This run uses the ASAP7 PDK with modified .lib files. The gates' delay, capacitance and power values were changed, so the results differ from those of the original ASAP7. The other PDK files (.lef, .gds, wire RC) are unchanged.

$ cat config.mk
export PLATFORM = asap7
export DESIGN_NAME = mem_arbiter
export DESIGN_NICKNAME = d
export VERILOG_FILES = /design/src/rtl/mem_arbiter.sv
export SDC_FILE = /design/constraint.sdc
export NUM_CORES = 1
export LEC_CHECK = 0
export ABC_AREA = 0
export ABC_CLOCK_PERIOD_IN_PS = 360
export BC_NLDM_LIB_FILES = /design/modified/asap7sc7p5t_AO_RVT_FF_nldm_211120.lib /design/modified/asap7sc7p5t_INVBUF_RVT_FF_nldm_220122.lib /design/modified/asap7sc7p5t_OA_RVT_FF_nldm_211120.lib /design/modified/asap7sc7p5t_SIMPLE_RVT_FF_nldm_211120.lib /design/modified/asap7sc7p5t_SEQ_RVT_FF_nldm_220123.lib
export BUFFER_PORTS_ARGS = -buffer_cell BUFx3_ASAP7_75t_R
export CORE_MARGIN = 1
export CORE_UTILIZATION = 49
export CORNER = BC
export DETAILED_ROUTE_END_ITERATION = 12
export GPL_TIMING_DRIVEN = 0
export PLACE_DENSITY = 0.79
export SYNTH_ARGS = -nofsm -noshare
export SYNTH_HDL_FRONTEND = slang
export SYNTH_SLANG_ARGS = --single-unit
$ cat constraint.sdc
# times in ps, capacitances in fF
create_clock -name clk -period 360 [get_ports clk]
set_clock_uncertainty 15 [all_clocks]
set_input_delay 18 -clock clk [delete_from_list [all_inputs] [get_ports clk]]
set_output_delay 18 -clock clk [all_outputs]
set_load 10 [all_outputs]
$ cat src/rtl/mem_arbiter.sv
// mem_arbiter: two-port arbiter sharing the single-ported data ram; round-robin, or fixed port-0 priority with `MEM_ARB_FIXED_PRIO_EN.
// Latency: handshake at E0, ram strobed E0..E1, ack/rdata/err E1..E2; at most one access per 3 cycles.
// Backpressure: gnt only while IDLE; a requester holds req and its fields until it sees its gnt bit.
module mem_arbiter #(
    parameter int DEPTH = 512,
    parameter int AW    = 32,
    parameter int DW    = 32
) (
    input  logic          clk,
    input  logic          rst_n,
    input  logic [1:0]    req,
    input  logic [1:0]    wr,
    input  logic [AW-1:0] addr0,
    input  logic [AW-1:0] addr1,
    input  logic [DW-1:0] wdata0,
    input  logic [DW-1:0] wdata1,
    output logic [1:0]    gnt,
    output logic [1:0]    ack,
    output logic [DW-1:0] rdata,
    output logic          err,
    output logic          ram_read,
    output logic          ram_write,
    output logic [AW-1:0] ram_addr,
    output logic [DW-1:0] ram_wdata,
    input  logic [DW-1:0] ram_rdata
);
    typedef enum logic [1:0] {IDLE, ACCESS, RESP} state_t;

    localparam logic [AW-1:0] DEPTH_W = AW'(DEPTH);

    state_t        state, state_nxt;
    logic          hs;
    logic          hs_id;
    logic          sel_wr;
    logic [AW-1:0] sel_addr;
    logic [DW-1:0] sel_wdata;

    logic          id_q;
    logic          wr_q;
    logic          oor_q;
    logic [AW-1:0] addr_q;
    logic [DW-1:0] wdata_q;

`ifndef MEM_ARB_FIXED_PRIO_EN
    // Port granted at the most recent handshake; reset to 1 so port 0 wins first.
    logic last;

    always_ff @(posedge clk) begin
        if (!rst_n)
            last <= 1'b1;
        else if (hs)
            last <= hs_id;
    end
`endif

    always_comb begin
        gnt       = 2'b00;
        state_nxt = state;
        ram_read  = 1'b0;
        ram_write = 1'b0;
        ram_addr  = '0;
        ram_wdata = '0;
        case (state)
            IDLE: begin
                case (req)
                    2'b01:   gnt = 2'b01;
                    2'b10:   gnt = 2'b10;
                    2'b11: begin
`ifdef MEM_ARB_FIXED_PRIO_EN
                        gnt = 2'b01;
`else
                        gnt = last ? 2'b01 : 2'b10;
`endif
                    end
                    default: gnt = 2'b00;
                endcase
                if ((req & gnt) != 2'b00)
                    state_nxt = ACCESS;
            end
            ACCESS: begin
                // Gating by rst_n keeps a reset landing mid-access from committing a write.
                ram_addr  = addr_q;
                ram_wdata = wdata_q;
                ram_write = wr_q & ~oor_q & rst_n;
                ram_read  = ~wr_q & ~oor_q & rst_n;
                state_nxt = RESP;
            end
            RESP:    state_nxt = IDLE;
            default: state_nxt = IDLE;
        endcase
    end

    assign hs        = (req & gnt) != 2'b00;
    assign hs_id     = gnt[1];
    assign sel_wr    = hs_id ? wr[1]  : wr[0];
    assign sel_addr  = hs_id ? addr1  : addr0;
    assign sel_wdata = hs_id ? wdata1 : wdata0;

    always_ff @(posedge clk) begin
        if (!rst_n) begin
            state   <= IDLE;
            id_q    <= 1'b0;
            wr_q    <= 1'b0;
            oor_q   <= 1'b0;
            addr_q  <= '0;
            wdata_q <= '0;
            rdata   <= '0;
            ack     <= 2'b00;
            err     <= 1'b0;
        end else begin
            state <= state_nxt;
            ack   <= 2'b00;
            err   <= 1'b0;
            if (hs) begin
                id_q    <= hs_id;
                wr_q    <= sel_wr;
                addr_q  <= sel_addr;
                wdata_q <= sel_wdata;
                oor_q   <= sel_addr >= DEPTH_W;
            end
            if (state == ACCESS) begin
                rdata <= (!wr_q && !oor_q) ? ram_rdata : '0;
                ack   <= id_q ? 2'b10 : 2'b01;
                err   <= oor_q;
            end
        end
    end
endmodule

$ cat asap7_excerpts/config.mk
# From asap7/config.mk (excerpt)
# The design's config.mk overrides what is set with ?=.
export DONT_USE_CELLS          = *x1p*_ASAP7* *xp*_ASAP7*
export DONT_USE_CELLS          += SDF* ICG*
export PLACE_DENSITY ?= 0.60
export MIN_ROUTING_LAYER       ?= M2
export MIN_CLK_ROUTING_LAYER   ?= M4
export MAX_ROUTING_LAYER       ?= M7
$ cat asap7_excerpts/tech.lef
# From asap7/lef/asap7_tech_1x_201209.lef (excerpt)
LAYER M1
  TYPE ROUTING ;
  DIRECTION VERTICAL ;
  PITCH 0.036 ;
  WIDTH 0.018 ;
END M1
LAYER M2
  TYPE ROUTING ;
  DIRECTION HORIZONTAL ;
  WIDTH 0.018 ;
  PITCH 0.045 0.036 ;
END M2
LAYER M3
  TYPE ROUTING ;
  DIRECTION VERTICAL ;
  PITCH 0.036 ;
  WIDTH 0.018 ;
END M3
LAYER M4
  TYPE ROUTING ;
  DIRECTION HORIZONTAL ;
  PITCH 0.048 ;
  WIDTH 0.024 ;
END M4
LAYER M5
  TYPE ROUTING ;
  DIRECTION VERTICAL ;
  PITCH 0.048 ;
  WIDTH 0.024 ;
END M5
LAYER M6
  TYPE ROUTING ;
  DIRECTION HORIZONTAL ;
  PITCH 0.064 ;
  WIDTH 0.032 ;
END M6
LAYER M7
  TYPE ROUTING ;
  DIRECTION VERTICAL ;
  PITCH 0.064 ;
  WIDTH 0.032 ;
  TYPE ROUTING ;
  DIRECTION VERTICAL ;
END M7
# From asap7/lef/asap7sc7p5t_28_R_1x_220121a.lef (excerpt)
SITE asap7sc7p5t
  CLASS CORE ;
  SIZE 0.054 BY 0.270 ;
END asap7sc7p5t
$ cat asap7_excerpts/setRC.tcl
# From asap7/setRC.tcl (excerpt)
# kohm/um and fF/um, for estimates until the routed wires are extracted.
set_layer_rc -layer M2 -resistance 4.62311E-02 -capacitance 1.84542E-01
set_layer_rc -layer M3 -resistance 3.63251E-02 -capacitance 1.53955E-01
set_layer_rc -layer M4 -resistance 2.03083E-02 -capacitance 1.89434E-01
set_layer_rc -layer M5 -resistance 1.93005E-02 -capacitance 1.71593E-01
set_layer_rc -layer M6 -resistance 1.18619E-02 -capacitance 1.76146E-01
set_layer_rc -layer M7 -resistance 1.25311E-02 -capacitance 1.47030E-01
set_wire_rc -signal -resistance 3.23151E-02 -capacitance 1.73323E-01
set_wire_rc -clock -resistance 5.13971E-02 -capacitance 1.44549E-01
$ cat asap7_excerpts/modified/cells.lib
/* modified .lib (not the original values) */
/* Excerpt of the modified library that the flow read. It holds, for a selection of cell families,
   the type with the most total area after synthesis (run 1). It also covers part of the worst setup
   path after layout (run 1). Some of that path's arcs have their delay table, with only the index
   points near the path's slews and loads. The other tables are samples, cut to their first index
   points. Units and nominal conditions, the same in each file, are given once. Other cells,
   attributes and tables are omitted. */
/* /design/modified/asap7sc7p5t_AO_RVT_FF_nldm_211120.lib (modified) */
library (asap7sc7p5t_AO_RVT_FF_nldm_211120) {
  delay_model : table_lookup;
  capacitive_load_unit (1,ff);
  leakage_power_unit : "1pW";
  time_unit : "1ps";
  voltage_unit : "1V";
  nom_voltage : 0.77;
  lu_table_template (delay_template_7x7_x1) {
    variable_1 : input_net_transition;
    variable_2 : total_output_net_capacitance;
  }
  cell (AO21x1_ASAP7_75t_R) {
    area : 0.08748;
    leakage_power () {
      value : 104.159;
    }
    pin (Y) {
      direction : output;
      function : "(A1 * A2) + (B)";
      timing () {
        related_pin : "A1";
        timing_sense : positive_unate;
        timing_type : combinational;
        cell_rise (delay_template_7x7_x1) {
          index_1 ("5, 10");
          index_2 ("0.72, 1.44, 2.88");
          values ( \
            "13.7822, 16.3247, 20.8787", \
            "14.7635, 17.3102, 21.8581" \
          );
        }
      }
    }
    pin (A1) {
      direction : input;
      capacitance : 0.607608;
    }
    pin (A2) {
      direction : input;
      capacitance : 0.62149;
    }
    pin (B) {
      direction : input;
      capacitance : 0.621774;
    }
  }
}
/* /design/modified/asap7sc7p5t_INVBUF_RVT_FF_nldm_220122.lib (modified) */
library (asap7sc7p5t_INVBUF_RVT_FF_nldm_211120) {
  lu_table_template (delay_template_7x7_x1) {
    variable_1 : input_net_transition;
    variable_2 : total_output_net_capacitance;
  }
  cell (BUFx2_ASAP7_75t_R) {
    area : 0.0729;
    leakage_power () {
      value : 97.416;
    }
    pin (Y) {
      direction : output;
      function : "A";
    }
    pin (A) {
      direction : input;
      capacitance : 0.669369;
    }
  }
  cell (BUFx4f_ASAP7_75t_R) {
    area : 0.11664;
    pin (Y) {
      direction : output;
      function : "A";
      timing () {
        related_pin : "A";
        timing_sense : positive_unate;
        timing_type : combinational;
        cell_rise (delay_template_7x7_x1) {
          index_1 ("20, 40, 80");
          index_2 ("5.76, 11.52");
          values ( \
            "29.7277, 36.2", \
            "35.4155, 42.0315", \
            "42.827, 49.4758" \
          );
        }
      }
    }
    pin (A) {
      direction : input;
      capacitance : 1.26434;
    }
  }
  cell (INVx1_ASAP7_75t_R) {
    area : 0.04374;
    leakage_power () {
      value : 28.7023;
    }
    pin (Y) {
      direction : output;
      function : "!A";
    }
    pin (A) {
      direction : input;
      capacitance : 0.902505;
    }
  }
  cell (INVx2_ASAP7_75t_R) {
    area : 0.05832;
    pin (Y) {
      direction : output;
      function : "!A";
      timing () {
        related_pin : "A";
        timing_sense : negative_unate;
        timing_type : combinational;
        cell_fall (delay_template_7x7_x1) {
          index_1 ("10, 20, 40");
          index_2 ("2.88, 5.76, 11.52");
          values ( \
            "12.4744, 18.0737, 28.9886", \
            "15.95, 22.9246, 34.0367", \
            "20.457, 29.7698, 43.7149" \
          );
        }
      }
    }
    pin (A) {
      direction : input;
      capacitance : 1.74299;
    }
  }
}
/* /design/modified/asap7sc7p5t_OA_RVT_FF_nldm_211120.lib (modified) */
library (asap7sc7p5t_OA_RVT_FF_nldm_211120) {
  lu_table_template (delay_template_7x7_x1) {
    variable_1 : input_net_transition;
    variable_2 : total_output_net_capacitance;
  }
  power_lut_template (power_template_7x7_x1) {
    variable_1 : input_transition_time;
    variable_2 : total_output_net_capacitance;
  }
  cell (OA211x2_ASAP7_75t_R) {
    area : 0.11664;
    leakage_power () {
      value : 119.758;
    }
    pin (Y) {
      direction : output;
      function : "(A1 * B * C) + (A2 * B * C)";
      timing () {
        related_pin : "A1";
        timing_sense : positive_unate;
        timing_type : combinational;
        cell_rise (delay_template_7x7_x1) {
          index_1 ("5, 10, 20");
          index_2 ("1.44, 2.88, 5.76");
          values ( \
            "21.6821, 24.9127, 30.2485", \
            "23.2721, 26.3956, 31.757", \
            "26.3336, 29.5328, 34.8741" \
          );
        }
      }
      internal_power () {
        related_pin : "C";
        when : "(!A1 * A2 * B)";
        rise_power (power_template_7x7_x1) {
          index_1 ("5, 10");
          index_2 ("1.44, 2.88");
          values ( \
            "0.447461, 0.459159", \
            "0.443312, 0.454613" \
          );
        }
      }
    }
    pin (A1) {
      direction : input;
      capacitance : 0.735986;
    }
    pin (A2) {
      direction : input;
      capacitance : 0.77577;
    }
    pin (B) {
      direction : input;
      capacitance : 0.594343;
    }
    pin (C) {
      direction : input;
      capacitance : 0.608275;
    }
  }
}
/* /design/modified/asap7sc7p5t_SIMPLE_RVT_FF_nldm_211120.lib (modified) */
library (asap7sc7p5t_SIMPLE_RVT_FF_nldm_250407) {
  lu_table_template (delay_template_7x7) {
    variable_1 : input_net_transition;
    variable_2 : total_output_net_capacitance;
  }
  power_lut_template (power_template_7x7) {
    variable_1 : input_transition_time;
    variable_2 : total_output_net_capacitance;
  }
  cell (AND2x2_ASAP7_75t_R) {
    area : 0.08748;
    cell_leakage_power : 94.1312;
    leakage_power () {
      value : 94.1312;
    }
    pin (Y) {
      direction : output;
      function : "(A * B)";
      timing () {
        related_pin : "A";
        timing_sense : positive_unate;
        timing_type : combinational;
        cell_rise (delay_template_7x7) {
          index_1 ("5, 10");
          index_2 ("1.44, 2.88, 5.76");
          values ( \
            "21.5499, 25.2399, 31.6051", \
            "22.9883, 26.6748, 33.0316" \
          );
        }
      }
      internal_power () {
        related_pin : "B";
        rise_power (power_template_7x7) {
          index_1 ("5, 10, 20");
          index_2 ("1.44, 2.88");
          values ( \
            "0.652546, 0.674337", \
            "0.642678, 0.661726", \
            "0.630261, 0.642042" \
          );
        }
      }
    }
    pin (A) {
      direction : input;
      capacitance : 0.718219;
    }
    pin (B) {
      direction : input;
      capacitance : 0.732804;
    }
  }
  cell (NAND2x1_ASAP7_75t_R) {
    area : 0.08748;
    cell_leakage_power : 83.9762;
    leakage_power () {
      value : 83.9762;
    }
    pin (Y) {
      direction : output;
      function : "(!A) + (!B)";
    }
    pin (A) {
      direction : input;
      capacitance : 1.12214;
    }
    pin (B) {
      direction : input;
      capacitance : 1.12377;
    }
  }
  cell (NAND2x2_ASAP7_75t_R) {
    area : 0.1458;
    pin (Y) {
      direction : output;
      function : "(!A) + (!B)";
      timing () {
        related_pin : "B";
        timing_sense : negative_unate;
        timing_type : combinational;
        cell_rise (delay_template_7x7) {
          index_1 ("20, 40, 80");
          index_2 ("2.88, 5.76, 11.52");
          values ( \
            "16.0764, 21.5983, 31.2852", \
            "21.2077, 28.4559, 39.8096", \
            "28.7659, 38.2828, 53.2029" \
          );
        }
      }
    }
    pin (A) {
      direction : input;
      capacitance : 2.18305;
    }
    pin (B) {
      direction : input;
      capacitance : 2.31063;
    }
  }
  cell (NOR2x1_ASAP7_75t_R) {
    area : 0.08748;
    cell_leakage_power : 28.8999;
    leakage_power () {
      value : 28.8999;
    }
    pin (Y) {
      direction : output;
      function : "(!A * !B)";
      timing () {
        related_pin : "B";
        timing_sense : negative_unate;
        timing_type : combinational;
        cell_fall (delay_template_7x7) {
          index_1 ("5, 10, 20");
          index_2 ("0.72, 1.44");
          values ( \
            "11.068, 14.5689", \
            "13.62, 17.4189", \
            "16.9158, 21.9389" \
          );
        }
      }
    }
    pin (A) {
      direction : input;
      capacitance : 1.13302;
    }
    pin (B) {
      direction : input;
      capacitance : 1.14836;
    }
  }
  cell (OR4x1_ASAP7_75t_R) {
    area : 0.10206;
    cell_leakage_power : 87.4113;
    leakage_power () {
      value : 87.4113;
    }
    pin (Y) {
      direction : output;
      function : "(A) + (B) + (C) + (D)";
      timing () {
        related_pin : "A";
        timing_sense : positive_unate;
        timing_type : combinational;
        cell_rise (delay_template_7x7) {
          index_1 ("5, 10, 20");
          index_2 ("0.72, 1.44");
          values ( \
            "13.2912, 16.0355", \
            "15.1903, 17.9379", \
            "17.8081, 20.6105" \
          );
        }
      }
    }
    pin (A) {
      direction : input;
      capacitance : 0.880286;
    }
    pin (B) {
      direction : input;
      capacitance : 0.822284;
    }
    pin (C) {
      direction : input;
      capacitance : 0.820528;
    }
    pin (D) {
      direction : input;
      capacitance : 0.844794;
    }
  }
}
/* /design/modified/asap7sc7p5t_SEQ_RVT_FF_nldm_220123.lib (modified) */
library (asap7sc7p5t_SEQ_RVT_FF_nldm_220123) {
  lu_table_template (delay_template_7x7) {
    variable_1 : input_net_transition;
    variable_2 : total_output_net_capacitance;
  }
  power_lut_template (passive_power_template_7x1) {
    variable_1 : input_transition_time;
  }
  cell (DFFHQNx1_ASAP7_75t_R) {
    area : 0.2916;
    leakage_power () {
      value : 99.4607;
    }
    pin (QN) {
      direction : output;
      function : "IQN";
      timing () {
        related_pin : "CLK";
        timing_sense : non_unate;
        timing_type : rising_edge;
        cell_rise (delay_template_7x7) {
          index_1 ("40, 80");
          index_2 ("1.44, 2.88");
          values ( \
            "55.2724, 61.9683", \
            "61.2055, 67.9028" \
          );
        }
      }
    }
    pin (CLK) {
      direction : input;
      capacitance : 0.673393;
      internal_power () {
        when : "(!D * !QN)";
        fall_power (passive_power_template_7x1) {
          index_1 ("5, 10, 20");
          values ( \
            "1.35039, 1.33949, 1.32978" \
          );
        }
      }
    }
    pin (D) {
      direction : input;
      capacitance : 0.801542;
    }
    ff (IQN,IQNN) {
      clocked_on : "CLK";
      next_state : "!D";
    }
  }
}
# results with the modified .lib
## Cells and area after synthesis (run 1), for the excerpt's cell types

Cells by type:

| cell type | number | area (um^2) |
|---|---|---|
| DFFHQNx1 | 105 | 30.618 |
| OA211x2 | 67 | 7.815 |
| AND2x2 | 70 | 6.124 |
| NAND2x1 | 65 | 5.686 |
| NOR2x1 | 65 | 5.686 |
| AO21x1 | 63 | 5.511 |
| BUFx2 | 38 | 2.770 |
| INVx1 | 43 | 1.881 |
| OR4x1 | 8 | 0.816 |
| BUFx4f | 1 | 0.117 |
| types not in the excerpt (15) | 69 | 7.902 |
| total | 594 | 74.927 |

## Slew, load and delay along the final worst setup path (run 1)

Extracted parasitics: loads include the wires, and delays are computed at the effective capacitance, not at the whole load.

| start of the path | value |
|---|---|
| kind | register to output |
| launch clock arrival | 88.1 ps |

Arcs:

| cell type | pins | transitions | wire delay to the input (ps) | input transition (ps) | load (fF) | cell delay (ps) | arrival at the output (ps) |
|---|---|---|---|---|---|---|---|
| DFFHQNx1 | CLK->QN | rise->rise | 0.0 | 42.5 | 2.76 | 61.7 | 149.8 |
| INVx2 | A->Y | rise->fall | 0.2 | 31.3 | 4.15 | 22.0 | 172.0 |
| NAND2x2 | B->Y | fall->rise | 0.4 | 29.1 | 5.93 | 24.9 | 197.3 |
| BUFx4f | A->Y | rise->rise | 0.3 | 35.8 | 9.90 | 38.3 | 235.9 |
| BUFx3 | A->Y | rise->rise | 0.6 | 30.8 | 4.07 | 32.5 | 268.9 |
| NOR2x1 | B->Y | rise->fall | 0.6 | 19.3 | 1.35 | 20.9 | 290.4 |
| BUFx3 | A->Y | fall->fall | 0.2 | 30.9 | 10.61 | 43.1 | 333.8 |

| end of the path | value |
|---|---|
| arrival time | 335.5 ps |
| data required time | 327.0 ps |
| slack | -8.5 ps |

# results with the modified .lib
==> results of run 1 <==
critical path, cell delays in order, from the launching register on:
cell and delay (ps):
DFFHQNx1 62, INVx2 22, NAND2x2 25, BUFx4f 38, BUFx3 32, NOR2x1 21
BUFx3 43
metrics by stage:
step | setup slack, ps | hold WS, ps | std cells | TNS, ps | area, um^2
floorplan | 46.10 | 5.704 | 594 | 0 | 74.93
global placement | 24.75 | 23.24 | 952 | 0 | 101.0
detailed placement | 22.48 | 23.27 | 952 | 0 | 101.0
CTS | -7.498 | -46.20 | 1172 | -73.75 | 118.8
global route | -17.19 | 3.265 | 1383 | -528.0 | 136.4
finish | -8.472 | 6.312 | 1383 | -35.84 | 136.4
logic make-up (layout without fill, tap and decap cells):
family	Yosys count	count (layout)	synth area share [%]
flip-flops	105	105	40.86
AND/OR/NAND/NOR	222	222	26.35
buffers and inverters	97	796	8.659
AO/OA/AOI/OAI	170	170	24.13
layer usage:
metal  wire length, um  up-vias  GRT usage, %  share of wire, %
M1                   -     3419             -                 -
M2                 907     4851         27.23                28
M3                1638     1005         29.50                51
M4                 438      236         6.966                14
M5                 200       10         5.434               6.3
M6                   6        8             0              0.19
M7                   7        -             0              0.22
synth_stat cells:
library cell,n
BUFx3,12
AO21x1,63
NAND3x1,1
OAI21x1,1
INVx8,1
AND2x2,70
OR5x1,4
AND4x1,1
NOR2x1,65
OA21x2,3
OR3x1,4
BUFx2,38
BUFx4f,1
AO22x2,1
NAND2x1,65
OA31x2,1
OR4x1,8
AO21x2,1
AO22x1,1
BUFx12f,2
AND3x1,4
DFFHQNx1,105
INVx1,43
OA211x2,67
AO32x1,32
report_power, final:
group | total [uW] | internal, uW | switching [uW]
logic | 649 | 362 | 287
clock network | 295 | 98.5 | 196
registers | 963 | 924 | 38.2
total | 1910 | 1380 | 521
registers in the layout, summed over array words and instances (netlist names):
| register | flops |
|---|---|
| id_q | 1 |
| err | 1 |
| wr_q | 1 |
| wdata_q | 32 |
| last | 1 |
| ack | 2 |
| state | 2 |
| addr_q | 32 |
| oor_q | 1 |
| rdata | 32 |
layout make-up:
class / instances / area [um^2]
Timing Repair Buffer: 686 / 55.49
Multi-Input combinational cell: 392 / 38.59
Sequential cell: 105 / 30.63
Fill cell: 453 / 13.15
Buffer: 50 / 5.249
Tap cell: 90 / 2.624
Inverter: 44 / 2.041
Clock buffer: 11 / 1.152
Clock inverter: 5 / 0.6561
layout by cell type, fill, tap and decap left out, types with 2 or more instances in the layout:
cell type,netlist,layout
BUFx2,38,434
BUFx3,12,273
DFFHQNx1,105,104
AND2x2,70,70
OA211x2,67,67
NAND2x1,65,64
AO21x1,63,63
NOR2x1,65,53
INVx1,43,42
AO32x1,32,32
BUFx6f,0,18
NOR2x2,0,12
BUFx12f,2,9
BUFx4,0,9
OR4x1,8,8
AND3x1,4,4
OR3x1,4,4
OR5x1,4,4
BUFx4f,1,4
OA21x2,3,3
INVx2,0,2
INVx5,0,2
how the worst max path moves through the flow:
stage | from | end | slack (ps) | cells past startpoint
floorplan | state[0]$_SDFFE_PN0P_ | ram_addr[0] | 46 | 5
global placement | state[0]$_SDFFE_PN0P_ | ram_addr[14] | 25 | 6
detailed placement | state[0]$_SDFFE_PN0P_ | ram_addr[15] | 22 | 6
CTS | state[0]$_SDFFE_PN0P_ | ram_addr[10] | -7 | 6
global route | state[0]$_SDFFE_PN0P_ | ram_wdata[1] | -17 | 6
finish | state[0]$_SDFFE_PN0P_ | ram_wdata[1] | -8 | 6
timing repair:
item / CTS / global route
gates cloned: 3 / 3
hold endpoints to repair: 104 / 92
endpoints found under the setup margin: 65 / 67
hold buffers: 198 / 200
setup buffers: 5 / 9
resized for setup: 25 / 53
pin swaps: 1 / 1
==> metrics.txt, run 1 <==
status=complete, but fails checks; failing checks=negative setup slack; Initial Util=50.09%; Placeable Area=149.6 um^2; gr usage total=between 10% and 20%; Post-Synthesis Cells=594; worst flop-to-flop path endpoint=wdata_q[23]$_SDFFE_PN0P_; die width=14.37 um; First-pass DRT Iterations=4; MaxCap Viol Count=0; FF-to-FF Start=state[0]$_SDFFE_PN0P_; peak supply drop=approximately 5700 uV; share of layout cells above drive strength 1=70.53%; CP Data Arrival Time=335 ps; Max Slew Vio Count=0; # rows=45; clock sink count=105; Hold Path Sink=state[1]$_SDFFE_PN0P_; final setup margin=-8.472 ps; worst hold start=rst_n; synth unique cells=25; HPWL after detailed placement=about 1600 um; P&R area growth vs syn=82.10%; Yosys warning count=1; Mapped Avg Cell Area=between 0.1 and 0.15 um^2; min cycle time layout=roughly 370 ps; Pleak=around 0.095 uW; Tightest Pin Transition=73.23 ps; top post-synthesis cells by area=DFFHQNx1, OA211x2, AND2x2, NAND2x1, NOR2x1; die area=206.4 um^2; Layout Nets=1454; #FFs+latches synth=105; Fmax=2.714 GHz; clock slew seen by the registers of the worst setup and hold paths=between 40 and 50 ps; RSZ-0062 raised after global routing=true; area share of the largest cell type after synthesis=40.86%; Pwr Total=between 1500 and 2000 uW; R2R depth=9; Finished Core Util=~90%; synthesized area=around 75 um^2; largest net degree at the start of global routing=18; post-synth top area cell=DFFHQNx1; antenna viol nets, final=0; Detailed Route WL=approximately 3200 um; via count=approximately 9500; GRT overflow=0; IO Count=269; WL/cell=2.312 um; vias in the first global route=roughly 7900; Mapped Nets=760; clock root buffer=BUFx4; DRC marker count from the first detailed-route iteration=255; FF-to-FF setup slack=approximately 1.8 ps; DIE HEIGHT=14.37 um; Placer Congestion=about 0.60; PD cells=roughly 14000 mW/mm^2; Setup crit start kind=flip-flop; clock latency of the later-clocked register in the worst-skew pair=88 ps; final setup violation count=17; worst-case clock buffer depth=2; sequential fraction of the synthesis area=40.86%; first-pass GRT wire length=3780 um; Hold Path Class=primary input to flip-flop; n_diodes=0; Fin. Hold Viols=0; Setup Crit Path Kind=flip-flop to output pin; CP endpoint kind=output pin; CTS tree=done; WHS Path Cells=5; Via-to-Cell Ratio=about 6.9; Slew headroom=77.12%; crit path max fanout=4; cts bufs inserted=9; PortBufs=268; Required @ worst endpoint=327 ps; htree depth=3; fin crit share=102.4%; DRC Markers=0
Note: power is estimated with default switching activity, not from simulation.
==> run 2, diff against run 1 <==
--- a/config.mk
+++ b/config.mk
@@ -14,7 +14,7 @@
 export CORNER = BC
 export DETAILED_ROUTE_END_ITERATION = 12
 export GPL_TIMING_DRIVEN = 0
-export PLACE_DENSITY = 0.79
+export PLACE_DENSITY_LB_ADDON = 0.05
 export SYNTH_ARGS = -nofsm -noshare
 export SYNTH_HDL_FRONTEND = slang
 export SYNTH_SLANG_ARGS = --single-unit
# results with the modified .lib
==> run 2 against run 1 <==
- the run still ends with negative setup slack unresolved
- register-to-register slack gained 5 ps
- first-iteration DRC count is 15% lower
- sequential cell count stayed put
- global-route usage down 0.79 points
==> metrics.txt, run 2 (synthesis results as in run 1) <==
WHS=5.429 ps; PD cells=14090 mW/mm^2; PortBufs=268; Detailed Route WL=around 3000 um; worst-case clock buffer depth=2; P&R area growth vs syn=81.96%; clock root buffer=BUFx4; clock latency of the later-clocked register in the worst-skew pair=87 ps; Setup crit start kind=flip-flop; Finished Core Util=91.14%; Placer Congestion=0.5889; First-pass DRT Iterations=5; htree depth=3; Fin. Hold Viols=0; CTS tree=done; placed instance count=952; setup TNS=-25.10 ps; Hold Path Class=primary input to flip-flop; status=complete, but fails checks; Layout Nets=1453; Tightest Pin Transition=74.00 ps; Initial Util=about half; top flop regs=addr_q (32), rdata (32), wdata_q (32); Worst path slowest cell=DFFHQNx1; die area=206.4 um^2; crit path max fanout=10; most frequent cells in the layout=BUFx2, BUFx3, DFFHQNx1; # rows=45; Pleak=0.09450 uW; R2R depth=9; via count=between 9000 and 10000; DRC Markers=0; WHS Path Cells=5; Clock power frac=15.4%; share of layout cells above drive strength 1=70.67%; Via-to-Cell Ratio=6.766; first-pass GRT wire length=3588 um; clock slew seen by the registers of the worst setup and hold paths=roughly 44 ps; Logic pwr share=34.4%; commonest non-fill, non-tap cell in the layout=BUFx2; peak supply drop=5706 uV; clock sink count=105; GRT overflow=0; Sw Pwr=between 500 and 600 uW; gr usage total=a little over an eighth; Max Slew Vio Count=0; die width=14.37 um; most used cell, CP=BUFx12f; Slew headroom=76.88%; Setup Crit Path Kind=flip-flop to output pin; crit-path cells=INVx2 > NAND2x2 > BUFx12f > BUFx12f > NOR2x1 > BUFx3; DIE HEIGHT=between 10 and 15 um; vias in the first global route=7577; DRC marker count from the first detailed-route iteration=218; fin crit share=101.1%; IO Count=269; CP endpoint kind=output pin; Max stage delay on crit path=62 ps; largest net degree at the start of global routing=19; Flop pwr share=50.2%; Finished Layout Cells=1382; failing checks=negative setup slack; CP Data Arrival Time=331 ps; n_diodes=0; Fmax=2.746 GHz; RSZ-0062 raised after global routing=true; final setup violation count=22; HPWL after detailed placement=between 1500 and 2000 um; MaxCap Viol Count=0; Setup WS pre-CTS=22.28 ps; sw frac=between 20% and 30%; Placeable Area=149.6 um^2; Required @ worst endpoint=approximately 330 ps; min cycle time layout=between 300 and 400 ps; final setup margin=-4.137 ps; antenna viol nets, final=0; Internal=1390 uW; WL/cell=2.226 um; cts bufs inserted=9
[run 2: changes by cell type in the layout (fill, tap and decap cells not counted), sizes merged]
| cell | before | now |
|---|---|---|
| INV | 48 | 51 |
| BUF | 747 | 744 |
| CKINVDC | 1 | 0 |
[run 2: worst max-delay path: cells and delay by family (launching register included)]
kind | cells | cell delay, ps
buf+inv | 4 | 129
flops | 1 | 62
simple gates | 2 | 49
[run 2: worst paths after layout]
path / from / end / slack, ps
setup / recovery: state[0]$_SDFFE_PN0P_ / ram_addr[12] / -4
hold / removal: addr1[20] / oor_q$_SDFFE_PN0P_ / 5
setup reg to reg: state[0]$_SDFFE_PN0P_ / wdata_q[29]$_SDFFE_PN0P_ / 7
hold reg to reg: id_q$_SDFFE_PN0P_ / ack[0]$_SDFF_PN0_ / 44
[run 2: power groups by stage]
stage	Combinational (uW)	Clock, uW	Sequential, uW
after floorplan	347	0	983
after global placement	464	0	986
after detailed placement	468	0	986
after CTS	546	293	958
after global routing	673	306	966
final	660	296	964
[run 2: per-layer routing]
metal,track usage (%),routed length [um]
M7,0,3
M6,0,5
M5,5.514,190
M4,6.224,415
M3,26.33,1529
M2,27.51,932
[run 2: through the flow]
step | area (um^2) | power, uW
2_1_floorplan | 74.93 | 1330
3_3_place_gp | 101.0 | 1450
3_5_place_dp | 101.0 | 1454
4_1_cts | 118.3 | 1797
5_1_grt | 136.3 | 1946
6_report | 136.3 | 1921
[run 2: final cells by class]
class / instances / area [um^2]
repair buffers: 685 / 55.46
well taps: 90 / 2.624
fillers: 475 / 13.25
clock inverters: 7 / 0.6561
flip-flops and latches: 105 / 30.62
plain buffers: 50 / 5.249
inverters: 44 / 2.041
multi-input cells: 392 / 38.77
clock buffers: 9 / 0.9185
[run 2: what timing repair did]
| action | CTS | global route |
|---|---|---|
| resized for setup | 26 | 56 |
| setup endpoints to repair | 65 | 79 |
| gates cloned | 1 | 6 |
| pin swaps | 1 | 1 |
| endpoints found under the hold margin | 104 | 79 |
| hold buffers | 196 | 203 |
| setup buffers | 4 | 8 |
==> run 3, diff against run 2 <==
--- a/config.mk
+++ b/config.mk
@@ -6,10 +6,9 @@
 export NUM_CORES = 1
 export LEC_CHECK = 0
 export ABC_AREA = 0
-export ABC_CLOCK_PERIOD_IN_PS = 360
+export ABC_CLOCK_PERIOD_IN_PS = 375
 export BC_NLDM_LIB_FILES = /design/modified/asap7sc7p5t_AO_RVT_FF_nldm_211120.lib /design/modified/asap7sc7p5t_INVBUF_RVT_FF_nldm_220122.lib /design/modified/asap7sc7p5t_OA_RVT_FF_nldm_211120.lib /design/modified/asap7sc7p5t_SIMPLE_RVT_FF_nldm_211120.lib /design/modified/asap7sc7p5t_SEQ_RVT_FF_nldm_220123.lib
 export BUFFER_PORTS_ARGS = -buffer_cell BUFx3_ASAP7_75t_R
-export CORE_MARGIN = 1
 export CORE_UTILIZATION = 49
 export CORNER = BC
 export DETAILED_ROUTE_END_ITERATION = 12
==> constraint.sdc (replaced) <==
# times in ps, capacitances in fF
create_clock -name clk -period 375 [get_ports clk]
set_clock_uncertainty 15 [all_clocks]
set_input_delay 18.75 -clock clk [delete_from_list [all_inputs] [get_ports clk]]
set_output_delay 18.75 -clock clk [all_outputs]
set_load 10 [all_outputs]
# results with the modified .lib
==> run 3 against run 2 <==
- the run now ends clean
- largest cell class unchanged
- highest routed layer is now M5
- first-iteration DRC count shrank 4.1%
- largest power group unchanged
- sequential power down 4.3%
- non-clock buffer count is 15 lower
==> metrics.txt, run 3 (synthesis results as in run 1) <==
DRC marker count from the first detailed-route iteration=209; CTS tree=done; vias in the first global route=7583; WHS=~2.6 ps; IO Count=269; Max Slew Vio Count=0; # rows=45; Setup Crit Path Kind=flip-flop to flip-flop; clock root buffer=BUFx4; top flop regs=addr_q (32), rdata (32), wdata_q (32); n_diodes=0; Flop pwr share=50.8%; DIE HEIGHT=14.37 um; WL/cell=2.136 um; antenna viol nets, final=0; Layout Nets=1438; worst-case clock buffer depth=2; setup TNS=0 ps; Setup crit start kind=flip-flop; Initial Util=50.09%; crit-path cells=BUFx3 > NAND3x1 > AO21x2 > BUFx12f > INVx8 > BUFx3 > AND2x2 > AO21x1 > BUFx2 > OA211x2 > BUFx2; Required @ worst endpoint=435 ps; status=complete, no violations; Hold Path Class=primary input to flip-flop; die area=206.4 um^2; CP Data Arrival Time=426 ps; Fill cells=540; clock slew seen by the registers of the worst setup and hold paths=44 ps; most frequent cells in the layout=BUFx2, BUFx3, DFFHQNx1; Fin. Hold Viols=0; crit path max fanout=17; Via-to-Cell Ratio=6.612; First-pass DRT Iterations=4; total length of routed M4 wires=about 390 um; clock latency of the later-clocked register in the worst-skew pair=87 ps; Pleak=between 0.08 and 0.09 uW; Placer Congestion=0.5889; HPWL after detailed placement=~1600 um; Tightest Pin Transition=roughly 75 ps; CP endpoint kind=flip-flop; M2 Routed Length=874 um; Logic pwr share=about 33%; Placeable Area=149.6 um^2; sw frac=27.45%; Slew headroom=76.65%; gr usage total=13.44%; Max stage delay on crit path=a little over 60 ps; clock sink count=105; GRT overflow=0; P&R area growth vs syn=76.53%; Detailed Route WL=2920 um; die width=14.37 um; MaxCap Viol Count=0; commonest non-fill, non-tap cell in the layout=BUFx2; min cycle time layout=~370 ps; via count=9039; Clock power frac=between 10% and 20%; PD cells=13730 mW/mm^2; largest net degree at the start of global routing=19; Worst path slowest cell=DFFHQNx1; Finished Layout Cells=about 1400; htree depth=3; share of layout cells above drive strength 1=between 60% and 70%; cts bufs inserted=9; PortBufs=268; detailed-routed wire length on M3=1474 um; Sw Pwr=498.6 uW; Fmax=2.737 GHz; family with the most delay on the worst path=buffers and inverters; peak supply drop=approximately 5600 uV; placed instance count=roughly 950; Internal=~1300 uW; final setup violation count=0; fin crit share=97.45%; first-pass GRT wire length=3594 um; DRC Markers=0; worst path buffer plus inverter count=6; RSZ-0062 raised after global routing=false
## run 3: path summary, 6_finish.rpt
| kind | start | end | slack [ps] | depth (start not counted) |
|---|---|---|---|---|
| worst min register to register | id_q$_SDFFE_PN0P_ | ack[0]$_SDFF_PN0_ | 43 | 1 |
| worst min-delay path | addr1[24] | oor_q$_SDFFE_PN0P_ | 3 | 5 |
| worst max-delay path | state[0]$_SDFFE_PN0P_ | addr_q[26]$_SDFFE_PN0P_ | 10 | 11 |
| worst max register to register | state[0]$_SDFFE_PN0P_ | addr_q[26]$_SDFFE_PN0P_ | 10 | 11 |
## run 3: routing by layer
metal	part of all wire, %	vias to the layer above	global-route usage, %
M5	6.1	0	5.553
M3	50	900	26.48
M2	30	4573	27.46
M4	13	179	6.224
M1	-	3387	-
M6	0	0	0
M7	0	-	0
## run 3: layout make-up
cell class,count,area (um^2),area share [%]
multi-input combinational,392,37.89,28.65
timing repair buffer,670,52.95,40.04
inverter,44,2.041,1.543
clock inverter,7,0.6561,0.4960
clock buffer,9,0.9185,0.6944
buffer,50,4.549,3.439
sequential,105,30.63,23.16
tap,90,2.624,1.984
## run 3: repair_timing
item,in CTS,in global routing
hold buffers,196,201
endpoints found under the setup margin,64,54
hold endpoints to repair,104,79
setup buffers,4,0
cloned,1,0
pin swaps,1,1
resized for setup,15,5
## run 3: metrics by stage
stage / util, % / area [um^2] / total power (uW) / worst slack (ps)
global route: 88.42 / 132.3 / 1843 / 0.5950
global placement: 67.51 / 101.0 / 1392 / 40.41
finish: 88.42 / 132.3 / 1817 / 9.571
CTS: 78.61 / 117.6 / 1718 / 3.176
floorplan: - / 74.93 / 1277 / 60.35
detailed placement: 67.51 / 101.0 / 1396 / 36.53
## run 3: worst reg2reg max path, delay by kind of cell, from the launching register on
kind | cells | stage delay [ps]
flops | 1 | 61
buf+inv | 6 | 170
simple gates | 2 | 43
compound gates | 3 | 64
## run 3: power groups by stage
stage / combinational [uW] / sequential [uW] / clock, uW
5_1_grt: 621 / 925 / 296
3_3_place_gp: 446 / 946 / 0
4_1_cts: 518 / 919 / 281
2_1_floorplan: 333 / 944 / 0
6_report: 607 / 923 / 287
3_5_place_dp: 449 / 947 / 0
